<file path="src/rtl/vga_pkg.sv">
// Shared VGA definitions: frame size, colour type and the pixel FIFO entry layout.
package vga_pkg;

   localparam int SCREEN_W = 160;
   localparam int SCREEN_H = 120;

   typedef logic [2:0] colour_t;

   typedef struct packed {
      logic [7:0] x;
      logic [6:0] y;
      colour_t    colour;
      logic       vis;
      logic       last;
   } pix_entry_t;

   // Signed clip test; widening to int keeps negative coordinates negative.
   function automatic logic isVisible(input logic signed [9:0] x,
                                      input logic signed [9:0] y,
                                      input int w,
                                      input int h);
      return (int'(x) >= 0) && (int'(x) < w) && (int'(y) >= 0) && (int'(y) < h);
   endfunction

endpackage

</file>
<file path="src/rtl/sync_fifo.sv">
// Register-array synchronous FIFO; a separate occupancy count tells full from empty.
module sync_fifo #(
   parameter int WIDTH = 8,
   parameter int DEPTH = 8
) (
   input  logic                     clk,
   input  logic                     rst_n,
   input  logic                     push_i,
   input  logic                     pop_i,
   input  logic [WIDTH-1:0]         wdata_i,
   output logic [WIDTH-1:0]         rdata_o,
   output logic                     full_o,
   output logic                     empty_o,
   output logic [$clog2(DEPTH):0]   count_o
);

   localparam int PW = $clog2(DEPTH);
   localparam logic [PW:0] FULL_COUNT = (PW+1)'(DEPTH);

   logic [WIDTH-1:0] mem_q [DEPTH];
   logic [PW-1:0]    wrPtr_q, wrPtr_d;
   logic [PW-1:0]    rdPtr_q, rdPtr_d;
   logic [PW:0]      count_q, count_d;
   logic             doPush, doPop;

   assign full_o  = (count_q == FULL_COUNT);
   assign empty_o = (count_q == '0);
   assign count_o = count_q;
   assign rdata_o = mem_q[rdPtr_q];
   assign doPush  = push_i && !full_o;
   assign doPop   = pop_i && !empty_o;

   // Pointers wrap naturally because DEPTH is a power of two.
   always_comb begin
      wrPtr_d = wrPtr_q;
      rdPtr_d = rdPtr_q;
      count_d = count_q;
      if (doPush) wrPtr_d = wrPtr_q + 1'b1;
      if (doPop)  rdPtr_d = rdPtr_q + 1'b1;
      if (doPush && !doPop)      count_d = count_q + 1'b1;
      else if (!doPush && doPop) count_d = count_q - 1'b1;
   end

   always_ff @(posedge clk or negedge rst_n) begin
      if (!rst_n) begin
         wrPtr_q <= '0;
         rdPtr_q <= '0;
         count_q <= '0;
      end else begin
         wrPtr_q <= wrPtr_d;
         rdPtr_q <= rdPtr_d;
         count_q <= count_d;
      end
   end

   always_ff @(posedge clk) begin
      if (doPush) mem_q[wrPtr_q] <= wdata_i;
   end

endmodule

</file>
<file path="src/rtl/pixel_clip_buffer.sv">
// Clips circle-engine pixels against the frame, queues them and issues them to the
// VGA adapter under the arbiter grant, with shape-done pulse and clipped-pixel count.
module pixel_clip_buffer #(
   parameter int DEPTH    = 8,
   parameter int SCREEN_W = vga_pkg::SCREEN_W,
   parameter int SCREEN_H = vga_pkg::SCREEN_H
) (
   input  logic               clk,
   input  logic               rst_n,
   input  logic               in_valid,
   output logic               in_ready,
   input  logic signed [9:0]  in_x,
   input  logic signed [9:0]  in_y,
   input  logic [2:0]         in_colour,
   input  logic               in_last,
   input  logic               out_ready,
   output logic [7:0]         vga_x,
   output logic [6:0]         vga_y,
   output logic [2:0]         vga_colour,
   output logic               vga_plot,
   output logic               done,
   output logic [15:0]        drop_count,
   input  logic               clr_stats
);

   import vga_pkg::*;

   localparam int CW = $clog2(DEPTH) + 1;

   pix_entry_t    pushEntry, popEntry;
   logic          fifoFull, fifoEmpty;
   logic [CW-1:0] occupancy;
   logic          accept, pop, pixVis;

   logic [7:0]    vgaX_q, vgaX_d;
   logic [6:0]    vgaY_q, vgaY_d;
   colour_t       vgaColour_q, vgaColour_d;
   logic          vgaPlot_q, vgaPlot_d;
   logic          done_q, done_d;
   logic [15:0]   dropCount_q, dropCount_d;

   // Readiness comes only from registered occupancy, never from out_ready.
   assign in_ready = !fifoFull;
   assign accept   = in_valid && in_ready;
   assign pop      = !fifoEmpty && out_ready;
   assign pixVis   = isVisible(in_x, in_y, SCREEN_W, SCREEN_H);

   always_comb begin
      pushEntry.x      = in_x[7:0];
      pushEntry.y      = in_y[6:0];
      pushEntry.colour = in_colour;
      pushEntry.vis    = pixVis;
      pushEntry.last   = in_last;
   end

   sync_fifo #(
      .WIDTH ($bits(pix_entry_t)),
      .DEPTH (DEPTH)
   ) u_fifo (
      .clk     (clk),
      .rst_n   (rst_n),
      .push_i  (accept),
      .pop_i   (pop),
      .wdata_i (pushEntry),
      .rdata_o (popEntry),
      .full_o  (fifoFull),
      .empty_o (fifoEmpty),
      .count_o (occupancy)
   );

   // Clipped entries still pop so that a clipped last pixel can raise done.
   always_comb begin
      vgaX_d      = vgaX_q;
      vgaY_d      = vgaY_q;
      vgaColour_d = vgaColour_q;
      vgaPlot_d   = 1'b0;
      done_d      = 1'b0;
      if (pop) begin
         vgaX_d      = popEntry.x;
         vgaY_d      = popEntry.y;
         vgaColour_d = popEntry.colour;
         vgaPlot_d   = popEntry.vis;
         done_d      = popEntry.last;
      end
   end

   // Clear wins over a same-cycle increment; the count sticks at all-ones.
   always_comb begin
      dropCount_d = dropCount_q;
      if (clr_stats)
         dropCount_d = '0;
      else if (accept && !pixVis && (dropCount_q != 16'hFFFF))
         dropCount_d = dropCount_q + 16'd1;
   end

   always_ff @(posedge clk or negedge rst_n) begin
      if (!rst_n) begin
         vgaX_q      <= '0;
         vgaY_q      <= '0;
         vgaColour_q <= '0;
         vgaPlot_q   <= 1'b0;
         done_q      <= 1'b0;
         dropCount_q <= '0;
      end else begin
         vgaX_q      <= vgaX_d;
         vgaY_q      <= vgaY_d;
         vgaColour_q <= vgaColour_d;
         vgaPlot_q   <= vgaPlot_d;
         done_q      <= done_d;
         dropCount_q <= dropCount_d;
      end
   end

   // Sanity check that the FIFO's full flag agrees with its own occupancy.
   always @(posedge clk) begin
      if (rst_n) assert (fifoFull == (occupancy == CW'(DEPTH)));
   end

   assign vga_x      = vgaX_q;
   assign vga_y      = vgaY_q;
   assign vga_colour = vgaColour_q;
   assign vga_plot   = vgaPlot_q;
   assign done       = done_q;
   assign drop_count = dropCount_q;

endmodule

</file>
<file path="config.mk">
export PLATFORM = ihp-sg13g2
export DESIGN_NAME = pixel_clip_buffer
export DESIGN_NICKNAME = d
export VERILOG_FILES = /design/src/rtl/vga_pkg.sv /design/src/rtl/sync_fifo.sv /design/src/rtl/pixel_clip_buffer.sv
export SDC_FILE = /design/constraint.sdc
export NUM_CORES = 1
export LEC_CHECK = 0
export ABC_AREA = 0
export ABC_CLOCK_PERIOD_IN_PS = 1200
export BUFFER_PORTS_ARGS = -buffer_cell sg13g2_buf_2
export CAP_MARGIN = 15
export CELL_PAD_IN_SITES_DETAIL_PLACEMENT = 0
export CELL_PAD_IN_SITES_GLOBAL_PLACEMENT = 1
export CORE_UTILIZATION = 40
export CTS_BUF_LIST = sg13g2_buf_8 sg13g2_buf_16
export DETAILED_ROUTE_END_ITERATION = 6
export PLACE_DENSITY_LB_ADDON = 0.12
export REMOVE_ABC_BUFFERS = 1
export SETUP_SLACK_MARGIN = 0.5
export SYNTH_ARGS = -nofsm -noshare
export SYNTH_HDL_FRONTEND = slang
export SYNTH_SLANG_ARGS = --single-unit
</file>
<file path="constraint.sdc">
create_clock -name clk -period 1.2 [get_ports clk]
set_clock_uncertainty 0.05 [all_clocks]
set_input_delay 0.24 -clock clk [delete_from_list [all_inputs] [get_ports clk]]
set_output_delay 0.24 -clock clk [all_outputs]
set_load 0.01 [all_outputs]
</file>
==> impl_metrics.py, run 1 <==
metrics = {
    "global_routing": {
        "use_metal3_pct": 11.7,
        "grt_start_max_net_pins": 9,
        "metal4_usage_pct": 0.0804,
        "grt_pass1_vias": 6790,
        "use_metal2_pct": 17.1,
        "busiest_layer": "Metal2",
        "overflow": 0,
        "grtUsageTotal_pct": 7.08,
        "antenna_found_initial": 0,
        "grt_pass1_wl_um": 49000,
    },
    "logic_synthesis": {
        "synth_seq_cells": 206,
        "synth_cell_type_count": 37,
        "syn_area_um2": 17600,
        "yosys_warnings": 1,
        "syn_inst": 712,
        "synth_flop_cell": "dfrbpq_1",
        "syn_avg_cell_area_um2": 24.7,
        "ys_seq_area_share_pct": 57.4,
    },
    "die": {
        "fp.dieW_um": 245,
        "placementRows": 55,
        "num_io_pins": 66,
        "n_tap_cell": 0,
        "dieArea_um2": 59900,
        "die_h_um": 245,
        "start_util_pct": 40.4,
        "coreArea_um2": 43500,
    },
    "setup_path": {
        "path_class": "flip-flop to flip-flop",
        "crit_family": "buffers and inverters",
        "cp.buffers_inverters": 3,
        "cp_slowest_stage_delay_ns": 0.19,
        "cp-start-kind": "flip-flop",
        "cp_slowest_cell": "dfrbpq_2",
        "crit_required_ns": 1.32,
        "cp-end-kind": "flip-flop",
        "crit_fanout": 8,
        "cp.arrival_ns": 1.40,
        "crit_chain": "or3_1 > o21ai_1 > buf_2 > or4_1 > buf_8 > buf_16 > mux2_1",
    },
    "detailed_routing": {
        "drt_iter0_markers": 231,
        "vias_per_cell": 5.66,
        "drt_wl_total_um": 32200,
        "ant_nets": 0,
        "wl_per_cell_um": 29.5,
        "vias": 6179,
        "drt_first_pass_iters": 4,
        "drc_errors": 0,
    },
    "power": {
        "p_clk_share_pct": 19.6,
        "seqPwrFrac_pct": 50.7,
        "switching_power_w": 0.00599,
        "ir_drop_uv": 25200,
        "p_leak_nw": 1480,
        "p_int_w": 0.0228,
        "switching_share_pct": 20.8,
        "combPwrFrac_pct": 29.7,
        "p_per_area_nw_per_um2": 1230,
    },
    "final_layout": {
        "final_layout_size_suffix_gt1_share_pct": 26.0,
        "mostFrequentLayoutCells": "dfrbpq_1 (182), tiehi (160), mux2_1 (152), buf_1 (87), buf_8 (83)",
        "n_antenna_cell": 0,
        "multi_input_area_um2": 6560,
        "fin_area_um2": 23400,
        "regArea_um2": 10100,
        "final_util_pct": 53.8,
        "layout.nets": 1120,
        "area_delta_synth_final_pct": 33.1,
        "fill_cells": 2216,
        "final_common_cell": "dfrbpq_1",
    },
    "sta": {
        "period_share_pct": 107,
        "final.setup.worst_slack_ns": -0.0803,
        "setup_violations": 155,
        "grt_setup_unrepaired": "yes",
        "tightest_slew_ns": 0.273,
        "layout_min_cycle_time_ns": 1.28,
        "fmax_mhz": 781,
        "drv_fanout": 0,
        "slew_viol_final": 0,
        "maxSlewHeadroom_pct": 89.1,
        "hold_violations": 0,
    },
    "cts": {
        "clockRootBuffer": "buf_8",
        "cts_tree": "built",
        "cts_sinks": 206,
        "clock_latency_ns": 0.30,
        "htree_num_levels": 2,
        "path_clk_slew_ns": 0.03,
        "cts_buffers": 31,
        "cts_max_path_buffers": 3,
    },
    "placed_design": {
        "place_congestion": 0.460,
        "dp_slack_ns": -0.187,
        "dp_hpwl_um": 23400,
        "place_area_um2": 19900,
        "port_buffers": 65,
    },
    "outcome": {
        "violations": "negative setup slack",
        "status": "complete, but fails checks",
    },
    "flow_run": {
        "cap_viol_max_count": 0,
    },
    "hold_path": {
        "min_path_type": "input port to async pin",
    },
}
layout make-up:
cell class,count,area share [%]
clock buffers,33,5.93
clock inverters,1,0.0310
inverters,17,0.418
multi-input cells,410,28.0
flip-flops and latches,206,43.3
tie cells,160,4.96
repair buffers,265,17.3
cell usage after synthesis (2+ instances only):
master | n | share of area [%]
nand2_1 | 31 | 1.3
and2_1 | 5 | 0.26
a21oi_1 | 34 | 1.8
mux4_1 | 40 | 8.7
mux2_2 | 4 | 0.45
nor2_1 | 13 | 0.54
and3_2 | 2 | 0.14
buf_8 | 10 | 1.3
a221oi_1 | 2 | 0.16
buf_2 | 20 | 1.0
nand3_1 | 17 | 0.88
a21o_1 | 3 | 0.22
nor2b_1 | 25 | 1.3
and3_1 | 2 | 0.14
and4_1 | 4 | 0.33
nand2b_1 | 6 | 0.31
dfrbpq_1 | 206 | 57
buf_4 | 10 | 0.82
nor3_1 | 5 | 0.26
mux2_1 | 152 | 16
or3_1 | 4 | 0.29
buf_1 | 33 | 1.4
nand4_1 | 8 | 0.49
xnor2_1 | 10 | 0.82
inv_1 | 17 | 0.53
o21ai_1 | 35 | 1.8
buf_16 | 4 | 1.0
routing by layer:
layer | share of wire (%) | wire length, um
Metal5 | 0.081 | 26
Metal4 | 1.2 | 386
Metal3 | 45 | 14400
Metal2 | 54 | 17400
state kept, by name (all words and copies together) (netlist names):
signal and cells:
u_fifo.mem_q 160, drop_count 16, vga_x 8, vga_y 7, u_fifo.count_o 4, u_fifo.rdPtr_q 3
u_fifo.wrPtr_q 3, vga_colour 3, done 1, vga_plot 1
power by group through the flow:
stage / Combinational [W] / Sequential (W) / Clock [W]
floorplan: 0.00484 / 0.0147 / 0
global placement: 0.00727 / 0.0145 / 0
detailed placement: 0.00735 / 0.0146 / 0
CTS: 0.00833 / 0.0146 / 0.00574
global route: 0.00921 / 0.0148 / 0.00599
finish: 0.00855 / 0.0146 / 0.00566
path summary, 6_finish.rpt:
check / from / to / slack (ns) / cells after the start
max: u_fifo.count_o[0] / u_fifo.mem_q[4][5] / -0.08 / 7
min: rst_n / drop_count[4] / 0.13 / 1
max reg2reg: u_fifo.count_o[0] / u_fifo.mem_q[4][5] / -0.08 / 7
min reg2reg: u_fifo.mem_q[7][1] / u_fifo.mem_q[7][1] / 0.24 / 2
max in group asynchronous: rst_n / vga_plot / 0.60 / 3
min in group clk: clr_stats / drop_count[6] / 0.14 / 3
what timing repair did:
item	in CTS	in global routing
setup endpoints to repair	243	243
pin swaps	40	14
resized for setup	151	47
setup buffers	48	20
hold buffers	0	0
cell families (layout without fill, tap and decap cells):
family,count (synthesis),in the layout,synth area share (%)
simple gates,127,127,6.63
other cells,1,160,0.0412
buf+inv,95,316,6.20
compound gates,76,76,4.08
mux,196,196,24.8
xor+xnor,11,11,0.907
flops,206,206,57.4
through the flow:
stage | TNS (ns) | power [W] | hold slack [ns] | instances
CTS | -3.87 | 0.0287 | 0.102 | 1072
global route | -17.05 | 0.0300 | 0.0915 | 1092
finish | -5.48 | 0.0288 | 0.125 | 1092
floorplan | -86.20 | 0.0196 | 0.212 | 793
global placement | -16.83 | 0.0218 | 0.222 | 990
detailed placement | -22.39 | 0.0220 | 0.225 | 990
worst register-to-register path, stage by stage, from the launching register on:
cell,delay [ns]
dfrbpq_2,0.19
or3_1,0.16
o21ai_1,0.12
buf_2,0.14
or4_1,0.14
buf_8,0.11
buf_16,0.08
mux2_1,0.16
Power figures use the tool's default switching activity.
==> inputs of run 2 (changes only) <==
Settings changed: ABC_CLOCK_PERIOD_IN_PS 1200 to 1400.
Clock period 1.2 ns to 1.4 ns, I/O delays scaled along.
==> impl_metrics.py, run 2 (synthesis results as in run 1) <==
metrics = {
    "detailed_routing": {
        "routed.top_layer": "Metal4",
        "ant_nets": 0,
        "drc_errors": 0,
        "drt_wl_total_um": 33000,
        "wl_metal4_um": 265,
        "metal3_length_um": 14700,
        "vias_per_cell": 5.75,
        "drt_first_pass_iters": 4,
        "metal2Wirelength_um": 18000,
        "wl_per_cell_um": 30.3,
        "vias": 6259,
        "drt_iter0_markers": 199,
    },
    "cts": {
        "path_clk_slew_ns": 0.03,
        "cts_sinks": 206,
        "clock_latency_ns": 0.30,
        "clockRootBuffer": "buf_8",
        "cts_tree": "built",
        "htree_num_levels": 2,
        "cts_buffers": 31,
        "postCtsHoldBufs": 0,
        "cts_max_path_buffers": 3,
    },
    "die": {
        "dieArea_um2": 59900,
        "num_io_pins": 66,
        "n_tap_cell": 0,
        "coreArea_um2": 43500,
        "placementRows": 55,
        "fp.dieW_um": 245,
        "start_util_pct": 40.4,
        "die_h_um": 245,
    },
    "sta": {
        "layout_min_cycle_time_ns": 1.26,
        "fmax_mhz": 797,
        "timing.hold.ws_ns": 0.162,
        "tns_ns": 0,
        "maxSlewHeadroom_pct": 89.6,
        "slew_viol_final": 0,
        "setup_violations": 0,
        "hold_violations": 0,
        "period_share_pct": 89.7,
        "grt_setup_unrepaired": "yes",
        "drv_fanout": 0,
        "tightest_slew_ns": 0.261,
    },
    "placed_design": {
        "port_buffers": 65,
        "place_congestion": 0.457,
        "dp_hpwl_um": 23100,
        "place_area_um2": 19400,
        "dp.cells": 959,
    },
    "setup_path": {
        "cp-end-kind": "flip-flop",
        "crit_required_ns": 1.51,
        "crit_top_cell": "buf_1",
        "cp-start-kind": "flip-flop",
        "cp_num_cells": 9,
        "cp.buffers_inverters": 4,
        "crit_fanout": 5,
        "cp_slowest_stage_delay_ns": 0.19,
        "r2r_cells": 9,
        "crit_chain": "or3_1 > buf_1 > buf_1 > o21ai_1 > buf_2 > buf_8 > nor3_2 > a21oi_2 > xnor2_1",
        "cp.arrival_ns": 1.37,
        "path_class": "flip-flop to flip-flop",
        "crit_family": "buffers and inverters",
        "cp_slowest_cell": "dfrbpq_2",
    },
    "final_layout": {
        "n_antenna_cell": 0,
        "fin_area_um2": 23600,
        "final_layout_size_suffix_gt1_share_pct": 27.4,
        "area_delta_synth_final_pct": 34.3,
        "layout.cells.non_filler": 1088,
        "fill_cells": 2226,
        "top_register": "u_fifo.mem_q",
        "mostFrequentLayoutCells": "dfrbpq_1 (178), tiehi (160), mux2_1 (152), buf_1 (84), buf_8 (78)",
        "final_common_cell": "dfrbpq_1",
        "largest_reg_flops": 160,
        "layout.nets": 1116,
    },
    "flow_run": {
        "cap_viol_max_count": 0,
    },
    "outcome": {
        "status": "complete, no violations",
    },
    "global_routing": {
        "overflow": 0,
        "grtUsageTotal_pct": 7.17,
        "grt_start_max_net_pins": 9,
        "antenna_found_initial": 0,
        "grt_pass1_vias": 6777,
        "grt_pass1_wl_um": 49500,
    },
    "hold_path": {
        "min_path_type": "input port to async pin",
    },
    "power": {
        "ir_drop_uv": 14500,
        "p_leak_nw": 1460,
        "p_per_area_nw_per_um2": 1050,
    },
}
## run 2: changes by cell type in the layout (fill, tap and decap cells not counted), sizes merged
cell,previous run,this run
buf,298,294
## run 2: metal layers
layer | vias to the layer above | GRT usage, %
Metal4 | 0 | 0
Metal1 | 3333 | -
Metal3 | 60 | 11.9
Metal2 | 2866 | 17.3
Metal5 | - | 0
## run 2: metrics by stage
stage	total power (W)	setup WS, ns	util [%]
floorplan	0.0168	-0.789	-
global placement	0.0183	-0.0880	44.5
detailed placement	0.0185	-0.105	44.5
CTS	0.0246	0.170	52.4
global route	0.0259	0.0941	54.3
finish	0.0249	0.145	54.3
## run 2: final timing paths
kind                               startpoint                  end  slack, ns
min in group clk                      in_x[4]  u_fifo.mem_q[0][16]       0.18
max reg2reg                 u_fifo.count_o[0]    u_fifo.count_o[1]       0.14
max in group asynchronous               rst_n             vga_y[2]       0.71
max                         u_fifo.count_o[0]    u_fifo.count_o[1]       0.14
min reg2reg                u_fifo.mem_q[5][1]   u_fifo.mem_q[5][1]       0.23
min                                     rst_n        drop_count[2]       0.16
## run 2: area by class of cell
| cell class | instances | area, um^2 | share of cell area, % |
|---|---|---|---|
| tie cells | 160 | 1160 | 4.91 |
| repair buffers | 261 | 4230 | 17.9 |
| flip-flops and latches | 206 | 10100 | 42.9 |
| multi-input cells | 410 | 6610 | 27.9 |
| clock buffers | 33 | 1390 | 5.87 |
| inverters | 17 | 107 | 0.453 |
| clock inverters | 1 | 7.26 | 0.0307 |
## run 2: report_power, final
part	switching [W]	internal [W]
Sequential	0.000963	0.0116
Combinational	0.00256	0.00491
Clock	0.00170	0.00315
## run 2: repair_timing
item,4_1_cts,5_1_grt
setup endpoints to repair,242,243
setup buffers,65,30
pin swaps,36,19
gates resized for setup,210,60
==> inputs of run 3 (changes only) <==
Settings changed: SETUP_SLACK_MARGIN 0.5 to 0.4.
==> impl_metrics.py, run 3 (synthesis results as in run 1) <==
metrics = {
    "placed_design": {
        "place_area_um2": 19400,
        "dp_hpwl_um": 23100,
        "place_congestion": 0.457,
        "port_buffers": 65,
    },
    "sta": {
        "tns_ns": 0,
        "hold_violations": 0,
        "period_share_pct": 90.3,
        "grt_setup_unrepaired": "yes",
        "drv_fanout": 0,
        "tightest_slew_ns": 0.258,
        "maxSlewHeadroom_pct": 89.7,
        "fmax_mhz": 791,
        "setup_violations": 0,
        "layout_min_cycle_time_ns": 1.26,
        "slew_viol_final": 0,
    },
    "setup_path": {
        "cp_slowest_cell": "dfrbpq_2",
        "crit_top_cell": "buf_1",
        "rr_startpoint": "u_fifo.count_o[0]",
        "crit_fanout": 6,
        "path_class": "flip-flop to flip-flop",
        "cp.arrival_ns": 1.39,
        "crit_chain": "or3_1 > o21ai_1 > buf_1 > buf_1 > a221oi_1 > buf_2 > buf_8 > a21o_1 > a21oi_2",
        "cp-start-kind": "flip-flop",
        "cp_slowest_stage_delay_ns": 0.19,
        "cp-end-kind": "flip-flop",
        "crit_required_ns": 1.53,
        "crit_start": "u_fifo.count_o[0]",
    },
    "die": {
        "coreArea_um2": 43500,
        "dieArea_um2": 59900,
        "placementRows": 55,
        "die_h_um": 245,
        "start_util_pct": 40.4,
        "fp.dieW_um": 245,
        "n_tap_cell": 0,
        "num_io_pins": 66,
    },
    "cts": {
        "cts_max_path_buffers": 3,
        "cts_sinks": 206,
        "postCtsHoldBufs": 0,
        "cts_tree": "built",
        "htree_num_levels": 2,
        "cts_buffers": 31,
        "clock_latency_ns": 0.30,
        "path_clk_slew_ns": 0.03,
        "clockRootBuffer": "buf_8",
    },
    "final_layout": {
        "final_layout_size_suffix_gt1_share_pct": 27.2,
        "area_delta_synth_final_pct": 31.3,
        "n_antenna_cell": 0,
        "largest_reg_flops": 160,
        "final_common_cell": "dfrbpq_1",
        "mostFrequentLayoutCells": "dfrbpq_1 (185), tiehi (160), mux2_1 (152), buf_2 (87), buf_8 (59)",
        "fin_area_um2": 23100,
        "top_register": "u_fifo.mem_q",
        "layout.nets": 1087,
    },
    "power": {
        "p_per_area_nw_per_um2": 1060,
        "ir_drop_uv": 15700,
        "p_leak_nw": 1480,
        "p_total_w": 0.0245,
    },
    "detailed_routing": {
        "ant_nets": 0,
        "drt_first_pass_iters": 4,
        "vias": 6159,
        "metal2Wirelength_um": 17400,
        "drc_errors": 0,
        "routed.top_layer": "Metal4",
        "drt_iter0_markers": 169,
        "metal3_length_um": 14700,
        "drt_wl_total_um": 32400,
        "wl_per_cell_um": 30.6,
        "wl_metal4_um": 338,
        "vias_per_cell": 5.82,
    },
    "global_routing": {
        "grt_pass1_vias": 6694,
        "antenna_found_initial": 0,
        "grt_pass1_wl_um": 48700,
        "overflow": 0,
        "grt_start_max_net_pins": 9,
        "grtUsageTotal_pct": 7.07,
    },
    "outcome": {
        "status": "complete, no violations",
    },
    "hold_path": {
        "min_path_type": "input port to async pin",
    },
    "flow_run": {
        "cap_viol_max_count": 0,
    },
}
[run 3: changes by cell type in the layout (fill, tap and decap cells not counted), sizes merged]
cell / delta
buf: -29
[run 3: worst max-delay path: cells and delay by family (launching register included)]
family / cells / cell delay [ns]
buffers and inverters: 4 / 0.37
AO/OA/AOI/OAI: 4 / 0.36
flip-flops: 1 / 0.19
AND/OR/NAND/NOR: 1 / 0.17
[run 3: metrics by stage]
stage / std cells / setup slack (ns) / util [%] / hold slack (ns)
after floorplan: 793 / -0.789 / - / 0.212
after global placement: 959 / -0.0880 / 44.5 / 0.222
after detailed placement: 959 / -0.105 / 44.5 / 0.226
after CTS: 1041 / 0.170 / 51.3 / 0.135
after global routing: 1059 / 0.0799 / 53.1 / 0.130
final: 1059 / 0.135 / 53.1 / 0.159
[run 3: final timing paths]
kind | end | slack (ns) | cells past startpoint
min | drop_count[2] | 0.16 | 1
min in group clk | u_fifo.mem_q[0][16] | 0.18 | 2
max in group asynchronous | vga_y[2] | 0.71 | 3
max reg2reg | drop_count[2] | 0.14 | 9
max | drop_count[2] | 0.14 | 9
min reg2reg | vga_y[3] | 0.23 | 2
[run 3: cell type report]
type	instances	area, um^2
sequential	206	10100
inverter	17	107
clock inverter	1	7.26
tie	160	1160
clock buffer	33	1390
multi-input combinational	410	6610
timing repair buffer	232	3700
fill	2259	20400
[run 3: power breakdown]
part	internal, W	switching, W
Clock	0.00315	0.00170
Combinational	0.00466	0.00248
Sequential	0.0116	0.000968
Total	0.0194	0.00515
[run 3: metal layers]
metal	up-vias	track usage (%)
Metal5	-	0
Metal4	0	0
Metal3	71	11.9
Metal2	2812	16.9
Metal1	3276	-
[run 3: timing repair]
action / CTS / global route
pin swaps: 32 / 21
endpoints found under the setup margin: 209 / 218
gates cloned: 0 / 0
setup buffers: 48 / 18
resized for setup: 173 / 68
